$ cat config.mk
export PLATFORM = ihp-sg13g2
export DESIGN_NAME = reg_reader
export DESIGN_NICKNAME = d
export VERILOG_FILES = /design/src/rtl/reg_reader_pkg.sv /design/src/rtl/reg_reader.sv
export SDC_FILE = /design/constraint.sdc
export NUM_CORES = 1
export LEC_CHECK = 0
export BUFFER_PORTS_ARGS = -buffer_cell sg13g2_buf_2
export CAP_MARGIN = 20
export CORE_ASPECT_RATIO = 0.8
export CORE_UTILIZATION = 45
export CTS_BUF_LIST = sg13g2_buf_8 sg13g2_buf_16
export DETAILED_ROUTE_END_ITERATION = 7
export GPL_TIMING_DRIVEN = 0
export PLACE_DENSITY = 0.67
export SLEW_MARGIN = 5
export SYNTH_ARGS = -nofsm -noshare
export SYNTH_HDL_FRONTEND = slang
export SYNTH_SLANG_ARGS = --single-unit
$ cat constraint.sdc
create_clock -name CLK -period 1.6 [get_ports CLK]
set_clock_uncertainty 0.05 [all_clocks]
set_input_delay 0.16 -clock CLK [delete_from_list [all_inputs] [get_ports CLK]]
set_output_delay 0.16 -clock CLK [all_outputs]
set_load 0.02 [all_outputs]
$ cat src/rtl/reg_reader_pkg.sv
// Shared definitions for the burst register reader: FSM state encoding and register count.
package reg_reader_pkg;

   typedef enum logic [1:0] {
      StIdle    = 2'd0,
      StSetup   = 2'd1,
      StCapture = 2'd2,
      StSend    = 2'd3
   } state_e;

   localparam int unsigned REG_COUNT = 8;

endpackage

$ cat src/rtl/reg_reader.sv
// Burst reader: fetches register pairs through two async read ports and streams them
// one word at a time over a valid/ready interface.
module reg_reader
   import reg_reader_pkg::*;
#(
   parameter int unsigned DATA_WIDTH = 8,
   parameter int unsigned ADDR_WIDTH = 3
) (
   input  logic                  CLK,
   input  logic                  RESET,
   input  logic                  START,
   input  logic [ADDR_WIDTH-1:0] FIRST_ADDR,
   input  logic [ADDR_WIDTH:0]   COUNT,
   output logic [ADDR_WIDTH-1:0] RADDR1,
   output logic [ADDR_WIDTH-1:0] RADDR2,
   input  logic [DATA_WIDTH-1:0] RDATA1,
   input  logic [DATA_WIDTH-1:0] RDATA2,
   output logic [DATA_WIDTH-1:0] DATA,
   output logic                  VALID,
   input  logic                  READY,
   output logic                  BUSY,
   output logic                  DONE
);

   localparam int unsigned CntW = ADDR_WIDTH + 1;

   state_e                state_q, state_d;
   logic [ADDR_WIDTH-1:0] ptr_q, ptr_d;
   logic [ADDR_WIDTH-1:0] raddr1_q, raddr1_d;
   logic [ADDR_WIDTH-1:0] raddr2_q, raddr2_d;
   logic [CntW-1:0]       remain_q, remain_d;
   logic                  sel_q, sel_d;
   logic                  done_q, done_d;
   logic [DATA_WIDTH-1:0] buf0_q, buf0_d;
   logic [DATA_WIDTH-1:0] buf1_q, buf1_d;
   logic [ADDR_WIDTH-1:0] next_ptr;

   always_comb begin
      state_d  = state_q;
      ptr_d    = ptr_q;
      raddr1_d = raddr1_q;
      raddr2_d = raddr2_q;
      remain_d = remain_q;
      sel_d    = sel_q;
      buf0_d   = buf0_q;
      buf1_d   = buf1_q;
      done_d   = 1'b0;
      next_ptr = ptr_q + ADDR_WIDTH'(2);

      unique case (state_q)
         StIdle: begin
            if (START && (COUNT != '0)) begin
               ptr_d    = FIRST_ADDR;
               remain_d = (COUNT > CntW'(REG_COUNT)) ? CntW'(REG_COUNT) : COUNT;
               // Addresses are registered here so they are stable for the whole SETUP cycle.
               raddr1_d = FIRST_ADDR;
               raddr2_d = FIRST_ADDR + ADDR_WIDTH'(1);
               state_d  = StSetup;
            end
         end
         StSetup: begin
            state_d = StCapture;
         end
         StCapture: begin
            buf0_d  = RDATA1;
            buf1_d  = RDATA2;
            sel_d   = 1'b0;
            state_d = StSend;
         end
         StSend: begin
            if (READY) begin
               remain_d = remain_q - CntW'(1);
               if (remain_q == CntW'(1)) begin
                  done_d  = 1'b1;
                  state_d = StIdle;
               end else if (!sel_q) begin
                  sel_d = 1'b1;
               end else begin
                  ptr_d    = next_ptr;
                  raddr1_d = next_ptr;
                  raddr2_d = next_ptr + ADDR_WIDTH'(1);
                  state_d  = StSetup;
               end
            end
         end
         default: begin
            state_d = StIdle;
         end
      endcase
   end

   always_ff @(posedge CLK or negedge RESET) begin
      if (!RESET) begin
         state_q  <= StIdle;
         ptr_q    <= '0;
         raddr1_q <= '0;
         raddr2_q <= '0;
         remain_q <= '0;
         sel_q    <= 1'b0;
         done_q   <= 1'b0;
         buf0_q   <= '0;
         buf1_q   <= '0;
      end else begin
         state_q  <= state_d;
         ptr_q    <= ptr_d;
         raddr1_q <= raddr1_d;
         raddr2_q <= raddr2_d;
         remain_q <= remain_d;
         sel_q    <= sel_d;
         done_q   <= done_d;
         buf0_q   <= buf0_d;
         buf1_q   <= buf1_d;
      end
   end

   always_comb begin
      VALID  = (state_q == StSend);
      BUSY   = (state_q != StIdle);
      DONE   = done_q;
      RADDR1 = raddr1_q;
      RADDR2 = raddr2_q;
      DATA   = VALID ? (sel_q ? buf1_q : buf0_q) : '0;
   end

endmodule

$ cat ihp-sg13g2_excerpts/config.mk
# Some lines of ihp-sg13g2/config.mk
# The design's config.mk overrides what is set with ?=.
export DONT_USE_CELLS += \
sg13g2_lgcp_1 \
sg13g2_sighold \
sg13g2_slgcp_1 \
sg13g2_dfrbp_2
export CORE_MARGIN ?= 17.5
export PLACE_DENSITY ?= 0.65
export MIN_ROUTING_LAYER    ?= Metal2
export MAX_ROUTING_LAYER    ?= Metal5
$ cat ihp-sg13g2_excerpts/tech.lef
# Some lines of ihp-sg13g2/lef/sg13g2_tech.lef
LAYER Metal1
  TYPE ROUTING ;
  DIRECTION HORIZONTAL ;
  PITCH 0.42 ;
  WIDTH 0.16 ;
END Metal1
LAYER Metal2
  TYPE ROUTING ;
  DIRECTION VERTICAL ;
  PITCH 0.48 ;
  WIDTH 0.20 ;
END Metal2
LAYER Metal3
  TYPE ROUTING ;
  DIRECTION HORIZONTAL ;
  PITCH 0.42 ;
  WIDTH 0.20 ;
END Metal3
LAYER Metal4
  TYPE ROUTING ;
  DIRECTION VERTICAL ;
  PITCH 0.48 ;
  WIDTH 0.20 ;
END Metal4
LAYER Metal5
  TYPE ROUTING ;
  DIRECTION HORIZONTAL ;
  PITCH 0.42 ;
  WIDTH 0.20 ;
END Metal5
# Some lines of ihp-sg13g2/lef/sg13g2_stdcell.lef
SITE CoreSite
  CLASS CORE ;
  SIZE 0.48 BY 3.78 ;
END CoreSite
$ cat ihp-sg13g2_excerpts/setRC.tcl
# Some lines of ihp-sg13g2/setRC.tcl
# Resistance in kohm and capacitance in pF, per um of wire. Final timing uses extracted values instead.
set_layer_rc -layer Metal2 -resistance 2.53519E-03 -capacitance 1.69121E-04
set_layer_rc -layer Metal3 -resistance 1.54329E-03 -capacitance 1.82832E-04
set_layer_rc -layer Metal4 -resistance 6.31424E-04 -capacitance 1.66454E-04
set_layer_rc -layer Metal5 -resistance 6.84051E-04 -capacitance 8.57431E-05
set_wire_rc -signal -resistance 2.07259E-03 -capacitance 1.73072E-04
set_wire_rc -clock -resistance 2.48603E-03 -capacitance 1.44812E-04
$ cat ihp-sg13g2_excerpts/cells.lib
/* Parts of the Liberty data used for synthesis and timing (excerpt, values as in the source). It
   holds, for a selection of cell families, the type with the most total area after synthesis (run
   1). It also covers part of the worst setup path after layout (run 1). Some of that path's arcs
   have their delay table, with only the index points near the path's slews and loads. Of an arc's
   conditions, only those that set its delay on the path are kept. The other tables are samples, cut
   to their first index points. Everything else is left out. */
/* ihp-sg13g2/lib/sg13g2_stdcell_typ_1p20V_25C.lib */
library (sg13g2_stdcell_typ_1p20V_25C) {
  delay_model : table_lookup;
  capacitive_load_unit (1,pf);
  leakage_power_unit : "1pW";
  time_unit : "1ns";
  voltage_unit : "1V";
  nom_temperature : 25;
  nom_voltage : 1.2;
  operating_conditions (sg13g2_stdcell_typ_1p20V_25C) {
    process : 1;
    temperature : 25;
    voltage : 1.2;
  }
  lu_table_template (TIMING_DELAY_7x7ds1) {
    variable_1 : input_net_transition;
    variable_2 : total_output_net_capacitance;
  }
  power_lut_template (passive_POWER_7x1ds1) {
    variable_1 : input_transition_time;
  }
  cell (sg13g2_a21oi_1) {
    area : 9.072;
    cell_leakage_power : 114.477;
    pin (Y) {
      direction : "output";
      function : "!((A1*A2)+B1)";
      max_capacitance : 0.3;
    }
    pin (A1) {
      direction : "input";
      capacitance : 0.00301392;
      rise_capacitance : 0.00298592;
      fall_capacitance : 0.00304192;
    }
    pin (A2) {
      direction : "input";
      capacitance : 0.00304949;
      rise_capacitance : 0.00309582;
      fall_capacitance : 0.00300316;
    }
    pin (B1) {
      direction : "input";
      capacitance : 0.00287829;
      rise_capacitance : 0.0029488;
      fall_capacitance : 0.00280779;
    }
  }
  cell (sg13g2_buf_1) {
    area : 7.2576;
    pin (X) {
      direction : "output";
      function : "A";
      max_capacitance : 0.3;
      timing () {
        related_pin : "A";
        timing_sense : positive_unate;
        timing_type : combinational;
        cell_rise (TIMING_DELAY_7x7ds1) {
          index_1 ("0.0186, 0.0966, 0.174");
          index_2 ("0.0234, 0.039, 0.0648");
          values ( \
            "0.115315, 0.158891, 0.230819", \
            "0.149228, 0.192875, 0.26469", \
            "0.170779, 0.214343, 0.286279" \
          );
        }
      }
    }
    pin (A) {
      direction : "input";
      capacitance : 0.00226339;
      rise_capacitance : 0.00229273;
      fall_capacitance : 0.00223405;
    }
  }
  cell (sg13g2_buf_2) {
    area : 9.072;
    pin (X) {
      direction : "output";
      function : "A";
      max_capacitance : 0.6;
      timing () {
        related_pin : "A";
        timing_sense : positive_unate;
        timing_type : combinational;
        cell_rise (TIMING_DELAY_7x7ds1) {
          index_1 ("0.0186, 0.0966, 0.174");
          index_2 ("0.001, 0.0468, 0.078");
          values ( \
            "0.0560683, 0.126202, 0.169967", \
            "0.0935084, 0.164723, 0.20844", \
            "0.117733, 0.190429, 0.234213" \
          );
        }
      }
    }
    pin (A) {
      direction : "input";
      capacitance : 0.00261926;
      rise_capacitance : 0.002663;
      fall_capacitance : 0.00257552;
    }
  }
  cell (sg13g2_buf_8) {
    area : 23.5872;
    pin (X) {
      direction : "output";
      function : "A";
      max_capacitance : 2.4;
      timing () {
        related_pin : "A";
        timing_sense : positive_unate;
        timing_type : combinational;
        cell_rise (TIMING_DELAY_7x7ds1) {
          index_1 ("0.0186, 0.0966");
          index_2 ("0.001, 0.1872, 0.312");
          values ( \
            "0.0558704, 0.128711, 0.172578", \
            "0.0936785, 0.167695, 0.211413" \
          );
        }
      }
    }
    pin (A) {
      direction : "input";
      capacitance : 0.00856578;
      rise_capacitance : 0.00870885;
      fall_capacitance : 0.00842272;
    }
  }
  cell (sg13g2_dfrbpq_1) {
    area : 48.9888;
    cell_leakage_power : 510.516;
    pin (Q) {
      direction : "output";
      function : "IQ";
      max_capacitance : 0.3;
      timing () {
        related_pin : "CLK";
        timing_sense : non_unate;
        timing_type : rising_edge;
        cell_rise (TIMING_DELAY_7x7ds1) {
          index_1 ("0.0186, 0.0966");
          index_2 ("0.001, 0.0234");
          values ( \
            "0.156312, 0.221556", \
            "0.193883, 0.259702" \
          );
        }
      }
    }
    pin (CLK) {
      direction : "input";
      capacitance : 0.00276968;
      rise_capacitance : 0.00296935;
      fall_capacitance : 0.00253673;
      internal_power () {
        rise_power (passive_POWER_7x1ds1) {
          index_1 ("0.0186, 0.0966");
          values ( \
            "0.0110468, 0.0106605" \
          );
        }
      }
    }
    pin (D) {
      direction : "input";
      capacitance : 0.00141962;
      rise_capacitance : 0.00140953;
      fall_capacitance : 0.00142972;
    }
    pin (RESET_B) {
      direction : "input";
      capacitance : 0.00508666;
      rise_capacitance : 0.00509659;
      fall_capacitance : 0.00507838;
    }
    ff (IQ,IQN) {
      clear : "RESET_B'";
      clocked_on : "CLK";
      next_state : "D";
    }
  }
  cell (sg13g2_mux2_1) {
    area : 18.144;
    cell_leakage_power : 246.339;
    pin (X) {
      direction : "output";
      function : "(!S*A0)+(S*A1)";
      max_capacitance : 0.3;
      timing () {
        related_pin : "S";
        timing_sense : negative_unate;
        timing_type : combinational;
        when : "(A0 * !A1)";
        cell_fall (TIMING_DELAY_7x7ds1) {
          index_1 ("0.174, 0.3294, 0.6408");
          index_2 ("0.001, 0.0234");
          values ( \
            "0.193266, 0.259153", \
            "0.223782, 0.289763", \
            "0.268417, 0.334422" \
          );
        }
      }
    }
    pin (A0) {
      direction : "input";
      capacitance : 0.00278055;
      rise_capacitance : 0.00282301;
      fall_capacitance : 0.00273808;
    }
    pin (A1) {
      direction : "input";
      capacitance : 0.00288461;
      rise_capacitance : 0.0029269;
      fall_capacitance : 0.00284232;
    }
    pin (S) {
      direction : "input";
      capacitance : 0.00505031;
      rise_capacitance : 0.00509659;
      fall_capacitance : 0.00500403;
    }
  }
  cell (sg13g2_nand2_1) {
    area : 7.2576;
    cell_leakage_power : 81.2456;
    pin (Y) {
      direction : "output";
      function : "!(A*B)";
      max_capacitance : 0.3;
    }
    pin (A) {
      direction : "input";
      capacitance : 0.00288593;
      rise_capacitance : 0.00292764;
      fall_capacitance : 0.00284422;
    }
    pin (B) {
      direction : "input";
      capacitance : 0.00297812;
      rise_capacitance : 0.00309603;
      fall_capacitance : 0.0028602;
    }
  }
  cell (sg13g2_nor2b_1) {
    area : 9.072;
    pin (Y) {
      direction : "output";
      function : "!(A+!B_N)";
      max_capacitance : 0.3;
      timing () {
        related_pin : "B_N";
        timing_sense : positive_unate;
        timing_type : combinational;
        cell_rise (TIMING_DELAY_7x7ds1) {
          index_1 ("0.0966, 0.174");
          index_2 ("0.001, 0.0234");
          values ( \
            "0.105429, 0.236985", \
            "0.126989, 0.258726" \
          );
        }
      }
    }
    pin (A) {
      direction : "input";
      capacitance : 0.00292348;
      rise_capacitance : 0.00299738;
      fall_capacitance : 0.00284958;
    }
    pin (B_N) {
      direction : "input";
      capacitance : 0.00226593;
      rise_capacitance : 0.00229613;
      fall_capacitance : 0.00223574;
    }
  }
  cell (sg13g2_o21ai_1) {
    area : 9.072;
    cell_leakage_power : 126.64;
    pin (Y) {
      direction : "output";
      function : "!((A1+A2)*B1)";
      max_capacitance : 0.3;
    }
    pin (A1) {
      direction : "input";
      capacitance : 0.00337155;
      rise_capacitance : 0.00346418;
      fall_capacitance : 0.00327892;
    }
    pin (A2) {
      direction : "input";
      capacitance : 0.0033406;
      rise_capacitance : 0.00352754;
      fall_capacitance : 0.00315366;
    }
    pin (B1) {
      direction : "input";
      capacitance : 0.00320963;
      rise_capacitance : 0.00329962;
      fall_capacitance : 0.00311964;
    }
  }
}
======== Cells and area after synthesis (run 1), for the excerpt's cell types ========
cells by type
  library cell      number  area (µm²)
  dfrbpq_1          30      1469.7
  mux2_1            21      381.0
  nand2_1           23      166.9
  a21oi_1           15      136.1
  o21ai_1           11      99.8
  buf_8             3       70.8
  buf_2             3       27.2
  nor2b_1           2       18.1
  buf_1             1       7.3
  other types (19)  51      491.4
  all cells         160     2868.3

======== Cell delays on the worst setup path of the routed design (run 1) ========
With extracted wires. A load is pins plus wire; the timer also models wire resistance, so a delay can differ from the table's value at that load.
start of the path
  path kind ............................... flip-flop to flip-flop
  launch clock arrival .................... 0.1643 ns
arcs
  library cell  pins      transitions   input wire delay (ns)  input slew (ns)  fanout  load capacitance (pF)  cell delay (ns)
  dfrbpq_1      CLK to Q  rise to rise  0.0000                 0.0240           2       0.0163                 0.2035
  buf_8         A to X    rise to rise  0.0001                 0.0743           3       0.0174                 0.0893
  buf_1         A to X    rise to rise  0.0001                 0.0246           8       0.0376                 0.1572
  nor2b_1       B_N to Y  rise to rise  0.0005                 0.1584           1       0.0032                 0.1353
  buf_2         A to X    rise to rise  0.0000                 0.0641           8       0.0504                 0.1533
  buf_2         A to X    rise to rise  0.0011                 0.1095           3       0.0190                 0.1254
  buf_1         A to X    rise to rise  0.0002                 0.0511           8       0.0568                 0.2221
  mux2_1        S to X    rise to fall  0.0013                 0.2358           1       0.0073                 0.2238
at the end point
  arrival time ............................ 1.4776 ns
  required time ........................... 1.5925 ns
  slack ................................... 0.1149 ns

==> flow_metrics.env, run 1 <==
export IMPL_clk_pin_slew_ns=0.02
export IMPL_hold_viol=0
export IMPL_hold_ws_ns=0.134
export IMPL_viasPerCell=5.98
export IMPL_path_cells="buf_8 -> buf_1 -> nor2b_1 -> buf_2 -> buf_2 -> buf_1 -> mux2_1"
export IMPL_ant_nets=0
export IMPL_drc=0
export IMPL_layout_min_cycle_time_ns=1.49
export IMPL_firstDrtPassIters=4
export IMPL_dieArea_um2=13200
export IMPL_fin_area_um2=3570
export IMPL_fin_nets=253
export IMPL_drv_fanout=0
export IMPL_path_class="register to register"
export IMPL_wl_per_cell_um=26.4
export IMPL_layout_worst_path_cycle_share_pct=92.8
export IMPL_drtIter0Drc=91
export IMPL_drive_gt1_share_pct=28.8
export IMPL_postCtsHoldBufs=0
export IMPL_cts_made_buffers=9
export IMPL_cts_tree="built"
export IMPL_synth_seq_cells=30
export IMPL_power_density_nw_per_um2=1030
export IMPL_dp_hpwl_um=4620
export IMPL_postCtsSetupRepairBufs=0
export IMPL_core_area_um2=6040
export IMPL_rsz0062_at_grt="false"
export IMPL_max_freq_mhz=673
export IMPL_tightest_slew_ns=0.246
export IMPL_io_pins=44
export IMPL_cp_arrival_ns=1.48
export IMPL_fin_util_pct=59.2
export IMPL_grt_antenna_before_repair=0
export IMPL_synthCells=160
export IMPL_tns_ns=0
export IMPL_crit_path_end_kind="register"
export IMPL_yosys_area_top_type="dfrbpq_1"
export IMPL_synth_top_area_share_pct=51.2
export IMPL_synth_area_per_cell_um2=17.9
export IMPL_gp_congestion=0.486
export IMPL_slew_headroom_pct=90.2
export IMPL_grtUsageTotal_pct=6.59
export IMPL_vias=1351
export IMPL_worst_hold_path_type="input pin to register"
export IMPL_taps=0
export IMPL_ctsRootBufferMaster="buf_8"
export IMPL_detailed_place_area_um2=3350
export IMPL_required_ns=1.59
export IMPL_synth_area_top_cells="dfrbpq_1 51%, mux2_1 13%, nand2_1 5.8%"
export IMPL_grt_overflow=0
export IMPL_grt_max_degree=9
export IMPL_slew_violations=0
export IMPL_outcome="completed"
export IMPL_p_leak_uw=0.177
export IMPL_die_w_um=124
export IMPL_synthToLayoutAreaGrowth_pct=24.6
export IMPL_crit_slowest_cell="buf_1"
export IMPL_clock_latency_ns=0.17
export IMPL_start_util_pct=47.5
export IMPL_cts_sinks=30
export IMPL_grt_pass1_vias=1393
export IMPL_die_h_um=106
export IMPL_portBuffers=43
export IMPL_grt_pass1_wl_um=9300
export IMPL_htreeDepth=3
export IMPL_syn_area_um2=2870
export IMPL_antenna_cells=0
export IMPL_rows=18
export IMPL_synth_nets=187
export IMPL_final_setup_viol_count=0
export IMPL_finalPower_uw=3690
export IMPL_irDropWorstVdd_v=0.00770
export IMPL_maxCapViolations=0
export IMPL_critPathMaxStageDelay_ns=0.22
export IMPL_post_synth_num_cell_types=28
export IMPL_clockBufferDepth=2
export IMPL_routed_wirelength_um=5960
export IMPL_startpoint_type="register"
export IMPL_ys_seq_area_share_pct=51.2
export IMPL_crit_fanout=8
export IMPL_yosysWarnings=1
==> sequential cells by signal, summed over array words and instances (netlist names) <==
register	flops
DONE	1
RADDR1	3
RADDR2	3
buf0_q	8
buf1_q	8
remain_q	4
sel_q	1
state_q	2
==> where the power goes <==
group          switching (uW)  internal, uW
clock network             212           415
registers                 145          1510
logic                     727           673
total                    1080          2600
==> worst max-delay path: cells and delay by family, from the launching register on <==
kind | cells | cell delay [ns]
multiplexers | 1 | 0.22
flip-flops | 1 | 0.20
buffers and inverters | 5 | 0.75
AND/OR/NAND/NOR | 1 | 0.14
==> Yosys cell counts <==
cell,count
and3_1,1
a21oi_1,15
inv_2,1
nand2b_1,2
and2_1,3
inv_1,10
nor3_1,3
xnor2_1,3
a22oi_1,7
buf_8,3
nor4_2,1
nor3_2,1
nor2_1,5
dfrbpq_1,30
nor4_1,1
buf_2,3
mux2_1,21
or2_1,3
o21ai_1,11
nand3b_1,2
nand4_1,2
nand2_1,23
buf_1,1
nor2b_1,2
nand3_1,3
nor2_2,1
buf_4,1
a21o_1,1
==> layer usage <==
layer / wire (um) / vias to the layer above / track usage (%)
Metal5: 0 / - / 0
Metal4: 97 / 0 / 0
Metal3: 2720 / 31 / 9.79
Metal2: 3140 / 610 / 17.8
Metal1: - / 710 / -
==> through the flow <==
step	worst slack, ns	cells
6_report	0.115	226
5_1_grt	0.0339	226
4_1_cts	0.0718	226
3_5_place_dp	0.124	215
3_3_place_gp	0.449	203
2_1_floorplan	0.500	160
==> cell usage in the layout, fill, tap and decap left out, drive strengths merged <==
| cell | count |
|---|---|
| nand3 | 3 |
| nand2 | 23 |
| buf | 72 |
| a21o | 1 |
| mux2 | 21 |
| nor4 | 2 |
| nand4 | 2 |
| a22oi | 7 |
| nor2 | 6 |
| nor2b | 2 |
| nand2b | 2 |
| nand3b | 2 |
| or2 | 3 |
| o21ai | 11 |
| xnor2 | 3 |
| a21oi | 15 |
| and2 | 3 |
| inv | 13 |
| nor3 | 4 |
| and3 | 1 |
| dfrbpq | 30 |
==> layout make-up <==
cell class,count,area [um^2]
Clock buffer,9,212
Sequential cell,30,1470
Multi-Input combinational cell,111,1220
Timing Repair Buffer,55,479
Buffer,8,120
Inverter,11,61.7
Fill cell,334,2470
Clock inverter,2,10.9
==> final timing paths <==
kind                             from   endpoint  slack (ns)  depth (start not counted)
hold / removal              RDATA2[1]  buf1_q[1]        0.13                          2
setup reg to reg           state_q[1]  buf0_q[3]        0.11                          7
hold reg to reg             RADDR2[0]  RADDR2[0]        0.26                          1
setup / recovery           state_q[1]  buf0_q[3]        0.11                          7
max in group asynchronous       RESET  buf0_q[3]        0.66                          4
min in group asynchronous       RESET  buf0_q[4]        0.29                          2
==> repair_timing <==
action / CTS / global route
setup endpoints to repair: 1 / 4
endpoints found under the hold margin: 0 / 0
pin swaps: 0 / 0
resized for setup: 1 / 1
==> cells by family (layout without fill, tap and decap cells) <==
| group | after synthesis | in the layout | synth area share [%] |
|---|---|---|---|
| and+or+nand+nor | 53 | 53 | 16.3 |
| AOI/OAI and AO/OA | 34 | 34 | 11.3 |
| DFF | 30 | 30 | 51.2 |
| muxes | 21 | 21 | 13.3 |
| buffers and inverters | 19 | 85 | 6.33 |
| xor gates and xnor gates | 3 | 3 | 1.52 |
Note: power is estimated with default switching activity, not from simulation.
==> run 2: changes to the inputs <==
Settings changed: SETUP_SLACK_MARGIN set to 0.15.
==> run 2 against run 1 <==
Final cell count stayed put. Largest cell class unchanged. Hold slack got worse by 0.0012 ns. Maximum frequency is 9.3% higher. Cell area up 0.71%. Largest power group unchanged. Core utilization is 0.42 points higher. Critical path depth unchanged. Setup slack better by 0.13 ns. Count of clock-buffer cells in the layout is the same. Register-to-register slack improved by 0.15 ns.
==> flow_metrics.env, run 2 (synthesis results as in run 1) <==
export IMPL_drv_fanout=0
export IMPL_slew_violations=0
export IMPL_wl_per_cell_um=26.7
export IMPL_p_leak_uw=0.176
export IMPL_antenna_cells=0
export IMPL_combinationalPowerShare_pct=38.4
export IMPL_irDropWorstVdd_v=0.00824
export IMPL_taps=0
export IMPL_final_common_cell="buf_2"
export IMPL_preCtsSetupSlack_ns=0.124
export IMPL_startpoint_type="register"
export IMPL_outcome="completed"
export IMPL_postCtsSetupRepairBufs=0
export IMPL_tightest_slew_ns=0.252
export IMPL_grt_pass1_vias=1388
export IMPL_top_regs="buf0_q: 8 flops, buf1_q: 8 flops, remain_q: 4 flops"
export IMPL_worst_slack_ns=0.241
export IMPL_die_w_um=124
export IMPL_hold_start="RDATA2[1]"
export IMPL_start_util_pct=47.5
export IMPL_htreeDepth=3
export IMPL_drtIter0Drc=85
export IMPL_drc=0
export IMPL_rows=18
export IMPL_postCtsHoldBufs=0
export IMPL_r2r_slack_ns=0.26
export IMPL_firstDrtPassIters=4
export IMPL_crit_path_end_kind="output port"
export IMPL_viasPerCell=6.08
export IMPL_die_h_um=106
export IMPL_cp_arrival_ns=1.15
export IMPL_fin_nets=253
export IMPL_cts_tree="built"
export IMPL_worstReg2RegStart="state_q[1]"
export IMPL_layout_min_cycle_time_ns=1.36
export IMPL_dieArea_um2=13200
export IMPL_cts_made_buffers=9
export IMPL_holdPathStages=2
export IMPL_holdPathEnd="buf1_q[1]"
export IMPL_worst_hold_path_type="input pin to register"
export IMPL_layout_worst_path_cycle_share_pct=84.9
export IMPL_io_pins=44
export IMPL_regToRegEndpoint="RADDR1[2]"
export IMPL_vias=1374
export IMPL_portBuffers=43
export IMPL_grt_pass1_wl_um=9300
export IMPL_ctsRootBufferMaster="buf_8"
export IMPL_slew_headroom_pct=90.0
export IMPL_clk_pin_slew_ns=0.02
export IMPL_crit_fanout=8
export IMPL_clockBufferDepth=2
export IMPL_p_switching_uw=1090
export IMPL_path_class="register to output port"
export IMPL_wl_metal2_um=3190
export IMPL_tns_ns=0
export IMPL_p_sw_share_pct=29.4
export IMPL_wl_metal3_um=2720
export IMPL_rsz0062_at_grt="false"
export IMPL_hold_viol=0
export IMPL_core_area_um2=6040
export IMPL_p_seq_share_pct=44.6
export IMPL_clock_latency_ns=0.17
export IMPL_p_int_uw=2630
export IMPL_power_density_nw_per_um2=1030
export IMPL_grt_antenna_before_repair=0
export IMPL_pwr_share_clk_pct=16.9
export IMPL_required_ns=1.39
export IMPL_max_freq_mhz=736
export IMPL_synthToLayoutAreaGrowth_pct=25.5
export IMPL_dr_wl_metal4_um=114
export IMPL_gp_congestion=0.486
export IMPL_dp_hpwl_um=4620
export IMPL_final_setup_viol_count=0
export IMPL_routed_wirelength_um=6030
export IMPL_maxCapViolations=0
export IMPL_rr_worst_depth=9
export IMPL_cts_sinks=30
export IMPL_ant_nets=0
export IMPL_grt_overflow=0
export IMPL_final_cell_mix="49 x buf_2, 30 x dfrbpq_1, 22 x nand2_1, 21 x mux2_1, 14 x a21oi_1"
export IMPL_drive_gt1_share_pct=31.4
export IMPL_grtUsageTotal_pct=6.58
export IMPL_grt_max_degree=9
-- run 2: how the worst max path moves through the flow --
| stage | depth (start not counted) | slack [ns] | from | endpoint |
|---|---|---|---|---|
| floorplan | 7 | 0.50 | state_q[0] | RADDR2[0] |
| global placement | 7 | 0.45 | state_q[0] | RADDR2[0] |
| detailed placement | 7 | 0.12 | state_q[1] | buf0_q[3] |
| CTS | 7 | 0.20 | state_q[1] | DATA[5] |
| global route | 7 | 0.16 | state_q[1] | DATA[6] |
| finish | 7 | 0.24 | state_q[1] | DATA[5] |
-- run 2: what timing repair did --
item / CTS / global route
gates cloned: 0 / 0
setup endpoints to repair: 14 / 9
gates resized for setup: 6 / 4
-- run 2: final cells by class --
type,count,area [um^2]
multi-input cells,111,1230
inverters,11,63.5
repair buffers,55,497
clock inverters,2,10.9
plain buffers,8,120
fillers,333,2440
flip-flops and latches,30,1470
clock buffers,9,212
-- run 2: power groups by stage --
stage | Clock, uW | Sequential (uW) | Combinational (uW)
floorplan | 0 | 1670 | 919
global placement | 0 | 1650 | 1300
detailed placement | 0 | 1670 | 1380
CTS | 639 | 1660 | 1420
global route | 674 | 1690 | 1560
finish | 630 | 1660 | 1430
-- run 2: through the flow --
step / cell area (um^2) / total power [uW] / cells / hold slack (ns) / utilization (%)
after CTS: 3580 / 3720 / 226 / 0.126 / 59.3
after detailed placement: 3350 / 3050 / 215 / 0.249 / 55.4
after floorplan: 2870 / 2590 / 160 / 0.207 / -
after global routing: 3600 / 3930 / 226 / 0.124 / 59.6
after global placement: 3260 / 2960 / 203 / 0.243 / 53.9
final: 3600 / 3720 / 226 / 0.133 / 59.6
-- run 2: routing by layer --
layer   up-vias  part of all wire [%]  GRT usage (%)
Metal3       37                    45           9.76
Metal4        2                   1.9              0
Metal5        -                 0.099              0
Metal2      621                    53           17.8
Metal1      714                     -              -
-- run 2: critical path, stage by stage (launching register included) --
cell and delay, ns:
dfrbpq_1 0.20, buf_8 0.09, buf_2 0.12, nand2_2 0.12, buf_1 0.14, buf_4 0.12
a21oi_1 0.08, buf_2 0.12
==> run 3: changes to the inputs <==
Clock period 1.6 ns to 1.4 ns, I/O delays scaled along.
==> run 3 against run 2 <==
Final cell count increased by 2.7%. Sequential power increased by 14%. Total power increased by 17%. Combinational power increased by 22%. Register-to-register slack got worse by 0.04 ns. Sequential share of layout area decreased by 1.1 points. Non-clock buffer count increased by 6. Largest cell class unchanged. Critical path type unchanged. Critical path depth unchanged. Core utilization increased by 1.8 points. Setup slack got worse by 0.021 ns.
==> flow_metrics.env, run 3 (synthesis results as in run 1) <==
export IMPL_outcome="completed"
export IMPL_top_regs="buf0_q: 8 flops, buf1_q: 8 flops, remain_q: 4 flops"
export IMPL_regToRegEndpoint="RADDR2[1]"
export IMPL_fin_nets=259
export IMPL_holdPathEnd="buf1_q[1]"
export IMPL_grt_pass1_wl_um=9410
export IMPL_required_ns=1.21
export IMPL_irDropWorstVdd_v=0.00939
export IMPL_crit_family="buffers and inverters"
export IMPL_final_cell_mix="46 x buf_2, 29 x dfrbpq_1, 22 x nand2_1, 21 x mux2_1, 14 x buf_8"
export IMPL_dp_hpwl_um=4620
export IMPL_htreeDepth=3
export IMPL_hold_ws_ns=0.113
export IMPL_cp_arrival_ns=0.99
export IMPL_vias=1370
export IMPL_final_setup_viol_count=0
export IMPL_rows=18
export IMPL_crit_slowest_cell="dfrbpq_1"
export IMPL_worst_hold_path_type="input pin to register"
export IMPL_dp_cells=215
export IMPL_cts_sinks=30
export IMPL_die_h_um=106
export IMPL_gp_congestion=0.486
export IMPL_tightest_slew_ns=0.252
export IMPL_ant_nets=0
export IMPL_worstReg2RegStart="sel_q"
export IMPL_cts_tree="built"
export IMPL_slew_headroom_pct=90.0
export IMPL_grtUsageTotal_pct=6.65
export IMPL_p_seq_share_pct=43.5
export IMPL_firstDrtPassIters=4
export IMPL_synthToLayoutAreaGrowth_pct=29.2
export IMPL_cts_made_buffers=9
export IMPL_path_class="register to output port"
export IMPL_path_buf_inv=5
export IMPL_r2r_slack_ns=0.22
export IMPL_die_w_um=124
export IMPL_drv_fanout=0
export IMPL_drc=0
export IMPL_crit_fanout=8
export IMPL_start_util_pct=47.5
export IMPL_rr_worst_depth=7
export IMPL_crit_path_end_kind="output port"
export IMPL_hold_start="RDATA2[1]"
export IMPL_final_cells=232
export IMPL_hold_viol=0
export IMPL_detailed_place_area_um2=3350
export IMPL_portBuffers=43
export IMPL_clk_pin_slew_ns=0.03
export IMPL_startpoint_type="register"
export IMPL_maxCapViolations=0
export IMPL_postCtsHoldBufs=0
export IMPL_p_int_uw=3100
export IMPL_max_freq_mhz=848
export IMPL_grt_antenna_before_repair=0
export IMPL_p_switching_uw=1260
export IMPL_layout_min_cycle_time_ns=1.18
export IMPL_critPathMaxStageDelay_ns=0.19
export IMPL_routed_wirelength_um=6050
export IMPL_p_leak_uw=0.171
export IMPL_core_area_um2=6040
export IMPL_drive_gt1_share_pct=32.8
export IMPL_power_density_nw_per_um2=1180
export IMPL_drtIter0Drc=85
export IMPL_clock_latency_ns=0.17
export IMPL_holdPathStages=2
export IMPL_antenna_cells=0
export IMPL_rsz0062_at_grt="false"
export IMPL_path_cells="buf_8 -> buf_4 -> nand2_2 -> buf_4 -> buf_8 -> a21oi_1 -> buf_2"
export IMPL_grt_pass1_vias=1412
export IMPL_slew_violations=0
export IMPL_dieArea_um2=13200
export IMPL_layout_worst_path_cycle_share_pct=84.3
export IMPL_taps=0
export IMPL_grt_max_degree=9
export IMPL_final_common_cell="buf_2"
export IMPL_finalPower_uw=4360
export IMPL_viasPerCell=5.91
export IMPL_fin_area_um2=3710
export IMPL_io_pins=44
export IMPL_pwr_share_clk_pct=16.5
export IMPL_wl_per_cell_um=26.1
export IMPL_clockBufferDepth=2
export IMPL_p_sw_share_pct=29.0
export IMPL_grt_overflow=0
export IMPL_ctsRootBufferMaster="buf_8"
export IMPL_tns_ns=0
export IMPL_combinationalPowerShare_pct=40.0
run 3: power by group through the flow:
stage	registers [uW]	logic [uW]	clock network (uW)
5_1_grt	1930	1910	771
4_1_cts	1900	1680	730
2_1_floorplan	1910	1050	0
3_5_place_dp	1910	1580	0
6_report	1900	1740	720
3_3_place_gp	1890	1490	0
run 3: worst max path at each step:
stage,from,endpoint,slack (ns),cells past startpoint
3_3_place_gp,state_q[0],RADDR2[0],0.25,7
5_1_grt,state_q[0],RADDR2[1],0.15,8
3_5_place_dp,state_q[1],buf0_q[3],-0.08,7
6_report,state_q[0],DATA[5],0.22,7
4_1_cts,state_q[1],DATA[5],0.15,7
2_1_floorplan,state_q[0],RADDR2[0],0.30,7
run 3: routing by layer:
metal	wire length (um)	share of wire, %	vias to the layer above	GRT usage (%)
Metal1	-	-	725	-
Metal2	3160	52	613	18.0
Metal3	2750	45	32	9.89
Metal4	133	2.2	0	0
Metal5	0	0	-	0
run 3: stage by stage:
stage	setup slack [ns]	util, %
after floorplan	0.300	-
after global placement	0.249	53.9
after detailed placement	-0.0758	55.4
after CTS	0.152	60.3
after global routing	0.154	61.4
final	0.220	61.4
run 3: final cells by class:
| cell class | count | area (um^2) |
|---|---|---|
| fill | 327 | 2340 |
| sequential | 30 | 1470 |
| multi-input combinational | 111 | 1230 |
| timing repair buffer | 61 | 584 |
| clock buffer | 9 | 212 |
| buffer | 8 | 132 |
| inverter | 11 | 63.5 |
| clock inverter | 2 | 10.9 |
run 3: repair_timing:
item / 4_1_cts / 5_1_grt
setup buffers: 3 / 3
pin swaps: 2 / 1
gates resized for setup: 15 / 8
setup endpoints to repair: 26 / 20
gates cloned: 0 / 0
run 3: worst reg2reg max path, stage delays in order, from the launching register on:
cell and delay (ns):
dfrbpq_1 0.19, buf_8 0.08, buf_4 0.11, nand4_1 0.15
a21oi_2 0.13, or2_1 0.10, buf_4 0.10, mux2_1 0.15
